**config.mk**
```make
export PLATFORM = asap7
export DESIGN_NAME = alu_arbiter
export DESIGN_NICKNAME = d
export VERILOG_FILES = /design/src/rtl/alu_arbiter.sv
export SDC_FILE = /design/constraint.sdc
export NUM_CORES = 1
export LEC_CHECK = 0
export BUFFER_PORTS_ARGS = -buffer_cell BUFx2_ASAP7_75t_R
export CAP_MARGIN = 30
export CORE_MARGIN = 0.75
export CORE_UTILIZATION = 43
export CORNER = WC
export DETAILED_ROUTE_END_ITERATION = 8
export GPL_TIMING_DRIVEN = 0
export PLACE_DENSITY = 0.8
export SLEW_MARGIN = 20
export SYNTH_ARGS = -nofsm -noshare
export SYNTH_HDL_FRONTEND = slang
export SYNTH_SLANG_ARGS = --single-unit
```
**constraint.sdc**
```tcl
# times in ps, capacitances in fF
create_clock -name clk -period 370 [get_ports clk]
set_input_delay 74 -clock clk [delete_from_list [all_inputs] [get_ports clk]]
set_output_delay 74 -clock clk [all_outputs]
set_load 10 [all_outputs]
```
**src/rtl/alu_arbiter.sv**
```systemverilog
// Round-robin front end sharing one combinational ALU between two requesters; accept->rsp_valid 1 cycle, 1 op per 3 cycles.
// Backpressure: response held stable until rsp_ready; no request is accepted until the response handshake completes.
module alu_arbiter #(
    parameter int DATA_W = 8,
    parameter int OP_W   = 3
) (
    input  logic              clk,
    input  logic              rst_n,
    input  logic              req0_valid,
    output logic              req0_ready,
    input  logic [DATA_W-1:0] req0_a,
    input  logic [DATA_W-1:0] req0_b,
    input  logic [OP_W-1:0]   req0_op,
    input  logic              req1_valid,
    output logic              req1_ready,
    input  logic [DATA_W-1:0] req1_a,
    input  logic [DATA_W-1:0] req1_b,
    input  logic [OP_W-1:0]   req1_op,
    output logic [DATA_W-1:0] alu_a,
    output logic [DATA_W-1:0] alu_b,
    output logic [OP_W-1:0]   alu_opcode,
    input  logic [DATA_W-1:0] alu_result,
    input  logic              alu_zero,
    input  logic              alu_carry,
    output logic              rsp_valid,
    input  logic              rsp_ready,
    output logic              rsp_id,
    output logic [DATA_W-1:0] rsp_result,
    output logic              rsp_zero,
    output logic              rsp_carry,
    output logic              busy
);

    typedef enum logic [1:0] {IDLE, EXEC, RESP} state_t;

    state_t              state_q, state_d;
    logic                prio_q;
    logic                id_q;
    logic                grant;
    logic [DATA_W-1:0]   alu_a_q, alu_b_q;
    logic [OP_W-1:0]     alu_op_q;
    logic                rsp_valid_q, rsp_id_q, rsp_zero_q, rsp_carry_q;
    logic [DATA_W-1:0]   rsp_result_q;

    // A lone requester always wins; on contention the one not served last wins.
    always_comb begin
        grant = prio_q;
        if (req0_valid && !req1_valid) begin
            grant = 1'b0;
        end else if (!req0_valid && req1_valid) begin
            grant = 1'b1;
        end
    end

    assign req0_ready = (state_q == IDLE) && req0_valid && !grant;
    assign req1_ready = (state_q == IDLE) && req1_valid &&  grant;

    always_comb begin
        state_d = state_q;
        case (state_q)
            IDLE:    if (req0_ready || req1_ready) state_d = EXEC;
            EXEC:    state_d = RESP;
            RESP:    if (rsp_ready) state_d = IDLE;
            default: state_d = IDLE;
        endcase
    end

    always_ff @(posedge clk or negedge rst_n) begin
        if (!rst_n) begin
            state_q      <= IDLE;
            prio_q       <= 1'b0;
            id_q         <= 1'b0;
            alu_a_q      <= '0;
            alu_b_q      <= '0;
            alu_op_q     <= '0;
            rsp_valid_q  <= 1'b0;
            rsp_id_q     <= 1'b0;
            rsp_result_q <= '0;
            rsp_zero_q   <= 1'b0;
            rsp_carry_q  <= 1'b0;
        end else begin
            state_q <= state_d;
            if (req0_ready) begin
                alu_a_q  <= req0_a;
                alu_b_q  <= req0_b;
                alu_op_q <= req0_op;
                id_q     <= 1'b0;
                prio_q   <= 1'b1;
            end else if (req1_ready) begin
                alu_a_q  <= req1_a;
                alu_b_q  <= req1_b;
                alu_op_q <= req1_op;
                id_q     <= 1'b1;
                prio_q   <= 1'b0;
            end
            // The ALU has had a full cycle on registered operands by the end of EXEC.
            if (state_q == EXEC) begin
                rsp_valid_q  <= 1'b1;
                rsp_id_q     <= id_q;
                rsp_result_q <= alu_result;
                rsp_zero_q   <= alu_zero;
                rsp_carry_q  <= alu_carry;
            end else if (state_q == RESP && rsp_ready) begin
                rsp_valid_q <= 1'b0;
            end
        end
    end

    assign alu_a      = alu_a_q;
    assign alu_b      = alu_b_q;
    assign alu_opcode = alu_op_q;
    assign rsp_valid  = rsp_valid_q;
    assign rsp_id     = rsp_id_q;
    assign rsp_result = rsp_result_q;
    assign rsp_zero   = rsp_zero_q;
    assign rsp_carry  = rsp_carry_q;
    assign busy       = (state_q != IDLE);

endmodule

```
==> metrics.txt, run 1 <==
outcome=finished, violations left; failing checks=setup timing; Cell Int Power=318.8 uW; final hold vios=0; crit share post-route=1.144; Routed Antenna Nets=0; CP max FO=3; Placement Rows=27; Leak=0.3341 uW; vias in the first global route=1966; register area share after synthesis=0.5586; worst hold path type=in2async; antenna cells=0; Final Max Tran Viols=0; critical path depth in cells=4; Peak VDD IR=about 4 mV; Logic pwr share=0.633; vias per cell=5.524; Final Cell Area=35.46 um^2; # IOs=87; Post-DP Area=roughly 33 um^2; PD cells=between 15000 and 20000 nW/um^2; Area Overhead vs Synth=49.29%; sw frac=0.5012; drt wl/cell=approximately 1.5 um; FF+latch count, synth=35; Worst EP required=slightly below 300 ps; clock sinks=35; Critical Path, Cell by Cell=AND2x4 > OA211x2 > BUFx6f > BUFx12f; GP Congestion=0.5573; CP max stage cell=DFFASRHQNx1; crit path capture type=output pin; clock share of power=0.082; unrepaired setup endpoints after global routing=true; final WL=~500 um; TritonCTS buffer count=5; commonest non-fill, non-tap cells in the layout=BUFx2 (98), INVx1 (35), DFFASRHQNx1 (35), TIEHIx1 (35), NOR2x1 (29); Data arrival, critical path=349 ps; Nets=between 300 and 400; max frequency=roughly 2400 MHz; Slew HR=0.7312; min cycle time layout=roughly 420 ps; Starting DRT DRC Count=between 50 and 60; synthesized area=23.75 um^2; Worst-path clk slew=53 ps; Finish-stage setup viols=2; max-cap violation count=0; HPWL after detailed placement=375.2 um; GR Util All Layers=0.08366; share of cells above drive strength 1=0.4164; largest net degree at the start of global routing=36; post-synth cell types=21; commonest non-fill, non-tap cell in the layout=BUFx2; cells on worst reg2reg path=8; Clock Tree Buf Depth=2; GRT overflow=0; Sw Pwr=~320 uW; Die Wd=8.931 um; sequential cell area=13.27 um^2; Core Area=53.93 um^2; # port buffers=86; crit start category=flip-flop; post-route clock skew=9.003 ps; flop-to-flop setup slack=8 ps; sequential share of power=0.284; CP bufs+invs=2; Top delay family on crit path=flip-flops; H-tree depth=2; crit path kind=reg2out; CTS Root Cell=BUFx2; first-pass GRT wire length=around 840 um; Yosys Warn Count=1; slack of the critical path=-53.30 ps; Die Ht=around 9 um; Starting Density=0.4404; CTS tree=done; Crit path largest cell delay=108 ps; mean post-synth cell area=0.1542 um^2; FFs w/ async S/R, synth=1.000; Residual DRC=0; final hold slack=between 10 and 15 ps; Clock Latency Late Sink=approximately 79 ps; vias=1917; cells after synthesis=154; DR pass1 iterations=4; Main synth FF type=DFFASRHQNx1; die area=79.76 um^2; Multi-input gate area=roughly 8 um^2; fill count=approximately 310; Worst-Margin Slew=~86 ps
through the flow:
| step | power (uW) | TNS, ps | util | setup slack [ps] | cells |
|---|---|---|---|---|---|
| final | 639.8 | -95.33 | 0.6575 | -53.30 | 347 |
| after global routing | 662.4 | -152.4 | 0.6575 | -69.94 | 347 |
| after CTS | 638.8 | -100.6 | 0.6469 | -57.52 | 342 |
| after detailed placement | 563.9 | -83.32 | 0.6137 | -42.03 | 328 |
| after global placement | 561.3 | -75.75 | 0.6137 | -40.65 | 328 |
| after floorplan | 490.8 | 0 | - | 7.623 | 188 |
worst paths after layout:
kind / startpoint / endpoint
setup / recovery: state_q[1]$_DFFE_PN0P_ / req0_ready
hold / removal: rst_n / rsp_zero$_DFFE_PN0P_
setup reg to reg: state_q[1]$_DFFE_PN0P_ / alu_a[7]$_DFFE_PN0P_
hold reg to reg: rsp_valid$_DFFE_PN0P_ / rsp_valid$_DFFE_PN0P_
max in group asynchronous: rst_n / alu_b[2]$_DFFE_PN0P_
min in group clk: alu_result[3] / rsp_result[3]$_DFFE_PN0P_
synth_stat cells (2+ instances only):
library cell	n	area, um^2
DFFASRHQNx1	35	13.27
OAI21x1	2	0.2333
AO21x1	12	1.050
BUFx12f	2	0.5249
AO221x1	18	2.624
BUFx2	5	0.3645
OA21x2	3	0.3062
NOR2x1	29	2.537
INVx1	36	1.575
power by group through the flow:
stage               sequential, uW  clock (uW)  combinational [uW]
floorplan                      184           0                 307
global placement               186           0                 375
detailed placement             187           0                 377
CTS                            182        53.7                 403
global route                   185        56.4                 421
finish                         182        52.7                 405
final cells by class:
type | instances | share of cell area
Buffer | 7 | 0.02919
Inverter | 37 | 0.04687
Clock buffer | 6 | 0.01604
Multi-Input combinational cell | 73 | 0.2208
Timing Repair Buffer | 98 | 0.2204
Clock inverter | 2 | 0.004934
Tie cell | 35 | 0.04317
Sequential cell | 35 | 0.3742
Tap cell | 54 | 0.04441
timing repair:
| item | in CTS | in global routing |
|---|---|---|
| hold buffers | 0 | 1 |
| gates resized for setup | 17 | 5 |
| endpoints found under the hold margin | 0 | 10 |
| pin swaps | 3 | 3 |
| setup buffers | 7 | 3 |
| endpoints found under the setup margin | 5 | 3 |
state kept, by name, summed over array words and instances (netlist names):
signal      flops
alu_a           8
alu_b           8
rsp_result      8
alu_opcode      3
state_q         2
id_q            1
prio_q          1
rsp_carry       1
rsp_id          1
rsp_valid       1
rsp_zero        1
cell families after synthesis:
logic type / synth area share
DFF: 0.5586
AOI/OAI and AO/OA: 0.2020
and+or+nand+nor: 0.1277
buffers and inverters: 0.1099
other: 0.001842
per-layer routing:
layer	share of wire	vias to the layer above	global-route usage	routed length, um
M1	-	737	-	-
M2	0.35	997	0.1652	180
M3	0.44	135	0.1573	223
M4	0.12	48	0.04151	62
M5	0.088	0	0.05176	45
M6	0	0	0	0
M7	0	-	0	0
(Power assumes the default switching activity.)
==> run 2: changes to the inputs <==
--- a/config.mk
+++ b/config.mk
@@ -13,6 +13,7 @@
 export DETAILED_ROUTE_END_ITERATION = 8
 export GPL_TIMING_DRIVEN = 0
 export PLACE_DENSITY = 0.8
+export REMOVE_ABC_BUFFERS = 1
 export SLEW_MARGIN = 20
 export SYNTH_ARGS = -nofsm -noshare
 export SYNTH_HDL_FRONTEND = slang
==> run 2 against run 1 <==
  * The flow still finishes with violations (setup timing)
  * Setup slack improved by 23 ps
  * Fmax rose by 5.9%
  * Power fell by 7.1%
  * Routed wire length fell by 0.39%
  * Via count fell by 1.7%
  * Cell count fell by 2.6%
  * Combinational power fell by 7.7%
  * Register-to-register slack improved by 11 ps
  * Clock power fell by 28%
  * Non-clock buffer count fell by 8
  * Critical path type unchanged
  * Largest cell class unchanged
==> metrics.txt, run 2 (synthesized netlist as in run 1, its figures left out) <==
failing checks=setup timing; flop-to-flop setup slack=19 ps; min cycle time layout=399.8 ps; sw frac=0.5214; # IOs=87; sequential cell area=between 10 and 15 um^2; Sw Pwr=309.9 uW; Leak=0.2930 uW; utilization after layout=0.6288; min-delay src=alu_result[5]; Die Wd=8.931 um; max-cap violation count=0; first-pass GRT wire length=804 um; crit share post-route=1.081; crit start category=flip-flop; H-tree depth=2; clock share of power=0.064; M4 wire length=approximately 47 um; PD cells=roughly 18000 nW/um^2; Cell Int Power=between 200 and 300 uW; Clock Latency Late Sink=74 ps; outcome=finished, violations left; Peak VDD IR=approximately 3.3 mV; final hold slack=23.47 ps; vias per cell=5.577; CTS Root Cell=BUFx2; number of placed instances with taps included=about 320; hold path depth=2; commonest non-fill, non-tap cell in the layout=BUFx2; final hold vios=0; worst hold path type=in2reg; share of cells above drive strength 1=0.3979; DR pass1 iterations=3; setup_tns=-56.43 ps; sequential share of power=0.306; drt wl/cell=1.506 um; Worst EP required=296 ps; slack of the critical path=-29.84 ps; clock sinks=35; crit path kind=reg2out; M2 wire length=172 um; cells on worst reg2reg path=4; max frequency=2501 MHz; Area Overhead vs Synth=42.79%; Multi-input gate area=7.946 um^2; GR Util All Layers=0.08188; HPWL after detailed placement=363.1 um; Die Ht=approximately 9 um; CP max FO=4; CTS tree=done; final WL=509 um; # port buffers=86; Clock Tree Buf Depth=2; Residual DRC=0; M3 wire len=between 200 and 250 um; vias in the first global route=between 1500 and 2000; Final Max Tran Viols=0; Logic pwr share=0.630; Finished Layout Cells=338; fill count=296; GP Congestion=~0.52; GRT overflow=0; Starting Density=0.4404; vias=1885; Worst-path clk slew=43 ps; Routed Antenna Nets=0; Worst-Margin Slew=167.6 ps; Core Area=53.93 um^2; antenna cells=0; Starting DRT DRC Count=104; Slew HR=0.4764; largest net degree at the start of global routing=36; TritonCTS buffer count=5; commonest non-fill, non-tap cells in the layout=BUFx2 (98), INVx1 (35), DFFASRHQNx1 (35), TIEHIx1 (35), NOR2x1 (29); Nets=~340; post-route clock skew=6.160 ps; Finish-stage setup viols=2; worst hold endpoint=rsp_result[5]$_DFFE_PN0P_; Placement Rows=27; crit path capture type=output pin; Data arrival, critical path=326 ps; reg2reg end=rsp_id$_DFFE_PN0P_; unrepaired setup endpoints after global routing=true; die area=79.76 um^2; RR Startpoint=state_q[0]$_DFFE_PN0P_
[run 2: cell types whose count changed in the layout (fill, tap and decap cells not counted)]
cell and delta:
BUFx12f -4, BUFx10 +1, OA211x2 +1, BUFx6f -3
INVx4 -2, BUFx4f -1, BUFx3 -1
[run 2: metal layers]
layer / global-route usage / vias to the layer above / share of wire
M1: - / 724 / -
M2: 0.1641 / 973 / 0.34
M3: 0.1557 / 134 / 0.45
M4: 0.03205 / 54 / 0.092
M5: 0.05452 / 0 / 0.11
M6: 0 / 0 / 0
M7: 0 / - / 0
[run 2: worst max-delay path, stage by stage, from the launching register on]
cell         delay [ps]
DFFASRHQNx1         104
AND2x4               44
INVx3                12
AOI211x1             15
BUFx3                41
BUFx6f               35
[run 2: repair_timing]
| action | 4_1_cts | 5_1_grt |
|---|---|---|
| endpoints found under the setup margin | 22 | 5 |
| hold buffers | 0 | 2 |
| gates resized for setup | 7 | 1 |
| pin swaps | 3 | 2 |
| endpoints found under the hold margin | 0 | 4 |
| gates cloned | 1 | 0 |
| setup buffers | 7 | 0 |
[run 2: through the flow]
stage / setup slack (ps) / total power (uW) / instance area, um^2
2_1_floorplan: -168.8 / 472.4 / 24.26
3_3_place_gp: -132.6 / 542.4 / 32.11
3_5_place_dp: -118.2 / 548.2 / 32.37
4_1_cts: -34.25 / 595.9 / 33.34
5_1_grt: -49.71 / 616.4 / 33.91
6_report: -29.84 / 594.4 / 33.91
[run 2: layout make-up]
| class | count | area share |
|---|---|---|
| tie | 35 | 0.04514 |
| tap | 54 | 0.04643 |
| inverter | 37 | 0.04901 |
| sequential | 35 | 0.3912 |
| timing repair buffer | 97 | 0.2210 |
| multi-input combinational | 74 | 0.2343 |
| clock buffer | 6 | 0.01290 |
[run 2: power by group through the flow]
stage                     combinational, uW  clock (uW)  sequential [uW]
after floorplan                         289           0              183
after global placement                  356           0              186
after detailed placement                361           0              187
after CTS                               374        39.2              182
after global routing                    389        42.4              185
final                                   374        38.2              182
[run 2: how the worst max path moves through the flow]
stage / end / cells after the start / slack, ps / start
floorplan: alu_a[0]$_DFFE_PN0P_ / 4 / -169 / state_q[0]$_DFFE_PN0P_
finish: req1_ready / 5 / -30 / state_q[1]$_DFFE_PN0P_
global placement: req1_ready / 4 / -133 / state_q[0]$_DFFE_PN0P_
detailed placement: req1_ready / 7 / -118 / state_q[0]$_DFFE_PN0P_
CTS: req1_ready / 5 / -34 / state_q[0]$_DFFE_PN0P_
global route: req1_ready / 5 / -50 / state_q[1]$_DFFE_PN0P_
==> run 3: changes to the inputs <==
--- a/config.mk
+++ b/config.mk
@@ -13,6 +13,7 @@
 export DETAILED_ROUTE_END_ITERATION = 8
 export GPL_TIMING_DRIVEN = 0
 export PLACE_DENSITY = 0.8
+export RECOVER_POWER = 25
 export REMOVE_ABC_BUFFERS = 1
 export SLEW_MARGIN = 20
 export SYNTH_ARGS = -nofsm -noshare
==> run 3 against run 2 <==
  * The run still ends with setup timing unresolved
  * Combinational power about the same
  * Setup slack improved by 0.10 ps
  * Non-clock buffer count did not move
  * Clock power barely moved
  * Global-route usage unchanged
  * Worst hold slack barely moved
  * Sequential share of layout area is 0.31 points higher
  * First-iteration DRC count decreased by 8.7%
  * Via count grew 0.16%
  * Clock-buffer cell count stayed put
  * Cell count unchanged
  * Largest power group unchanged
==> metrics.txt, run 3 (synthesized netlist as in run 1, its figures left out) <==
outcome=finished, violations left; failing checks=setup timing; GRT overflow=0; PD cells=17640 nW/um^2; unrepaired setup endpoints after global routing=true; clock sinks=35; Residual DRC=0; Peak VDD IR=3.309 mV; crit path capture type=output pin; Leak=around 0.29 uW; utilization after layout=0.6240; crit share post-route=1.080; Placement Rows=27; Finish-stage setup viols=2; CP max FO=4; largest net degree at the start of global routing=36; CP max stage cell=DFFASRHQNx1; number of placed instances with taps included=about 320; post-route clock skew=6.170 ps; Die Ht=~9 um; antenna cells=0; final WL=508 um; crit path kind=reg2out; Nets=~340; Area Overhead vs Synth=41.68%; # IOs=87; first-pass GRT wire length=804 um; max-cap violation count=0; TritonCTS buffer count=5; commonest non-fill, non-tap cell in the layout=BUFx2; crit start category=flip-flop; Routed Antenna Nets=0; max frequency=2502 MHz; worst hold path type=in2reg; Finished Layout Cells=338; share of cells above drive strength 1=0.3979; H-tree depth=2; Core Area=53.93 um^2; Worst-Margin Slew=167.4 ps; CTS tree=done; fill count=about 300; final hold vios=0; GR Util All Layers=0.08188; Data arrival, critical path=326 ps; HPWL after detailed placement=363.1 um; Worst EP required=296 ps; Die Wd=8.931 um; vias per cell=5.586; Starting DRT DRC Count=95; CTS Root Cell=BUFx2; DR pass1 iterations=3; Clock Tree Buf Depth=2; total power=593.6 uW; Crit path largest cell delay=104 ps; # port buffers=86; Slew HR=0.4769; drt wl/cell=1.503 um; vias=between 1500 and 2000; min cycle time layout=roughly 400 ps; slack of the critical path=-29.74 ps; die area=79.76 um^2; Clock Latency Late Sink=74 ps; Critical Path, Cell by Cell=AND2x4 > INVx3 > AOI211x1 > BUFx3 > BUFx6f; commonest non-fill, non-tap cells in the layout=BUFx2 (100), INVx1 (35), DFFASRHQNx1 (35), TIEHIx1 (35), NOR2x1 (29); Worst-path clk slew=43 ps; vias in the first global route=1853; GP Congestion=0.5238; Starting Density=0.4404; Final Max Tran Viols=0
[run 3: cell count changes in the layout (fill, tap and decap cells not counted)]
| cell | previous run | this run |
|---|---|---|
| BUFx2 | 98 | 100 |
| BUFx10 | 2 | 0 |
[run 3: final cells by class]
cell class	count	area (um^2)	share of cell area
inverters	37	1.662	0.04939
well taps	54	1.575	0.04679
clock buffers	6	0.4374	0.01300
multi-input cells	74	7.946	0.2361
tie cells	35	1.531	0.04549
flip-flops and latches	35	13.27	0.3943
repair buffers	97	7.232	0.2149
[run 3: final timing paths]
kind,startpoint,to,slack (ps),depth (start not counted)
worst max register to register,state_q[0]$_DFFE_PN0P_,alu_a[2]$_DFFE_PN0P_,19,6
max in group asynchronous,rst_n,state_q[0]$_DFFE_PN0P_,187,4
worst min register to register,rsp_valid$_DFFE_PN0P_,rsp_valid$_DFFE_PN0P_,90,1
worst max-delay path,state_q[1]$_DFFE_PN0P_,req1_ready,-30,5
worst min-delay path,alu_result[5],rsp_result[5]$_DFFE_PN0P_,23,2
min in group asynchronous,rst_n,alu_b[1]$_DFFE_PN0P_,33,3
[run 3: power breakdown]
part	switching [uW]	leakage (uW)	total, uW	internal [uW]
Sequential	30.3	0.0823	182	151
Clock	25.3	0.00566	38.2	12.9
Combinational	254	0.198	374	119
[run 3: worst max-delay path, delay by kind of cell (launching register included)]
family	cells	cell delay [ps]
AOI/OAI and AO/OA	1	15
buffers and inverters	3	87
and+or+nand+nor	1	44
DFF	1	104
[run 3: per-layer routing]
layer / vias to the layer above / track usage / wire length (um)
M3: 132 / 0.1557 / 231
M6: 0 / 0 / 0
M4: 54 / 0.03205 / 44
M5: 0 / 0.05452 / 57
M1: 724 / - / -
M7: - / 0 / 0
M2: 978 / 0.1641 / 173
[run 3: per-stage QoR]
| stage | setup WS, ps | area (um^2) | hold slack (ps) | setup TNS, ps |
|---|---|---|---|---|
| floorplan | -168.8 | 24.26 | 45.75 | -3308 |
| global placement | -132.6 | 32.11 | 89.60 | -1601 |
| detailed placement | -118.2 | 32.37 | 91.07 | -561.8 |
| CTS | -34.25 | 33.34 | 21.02 | -66.72 |
| global route | -49.71 | 33.65 | 13.19 | -103.4 |
| finish | -29.74 | 33.65 | 23.48 | -56.30 |
[run 3: what timing repair did]
action                                  4_1_cts  5_1_grt
setup buffers                                 7        0
hold endpoints to repair                      0        4
endpoints found under the setup margin       22        5
gates resized for setup                       7        1
hold buffers                                  0        2
gates cloned                                  1        0
pin swaps                                     3        2
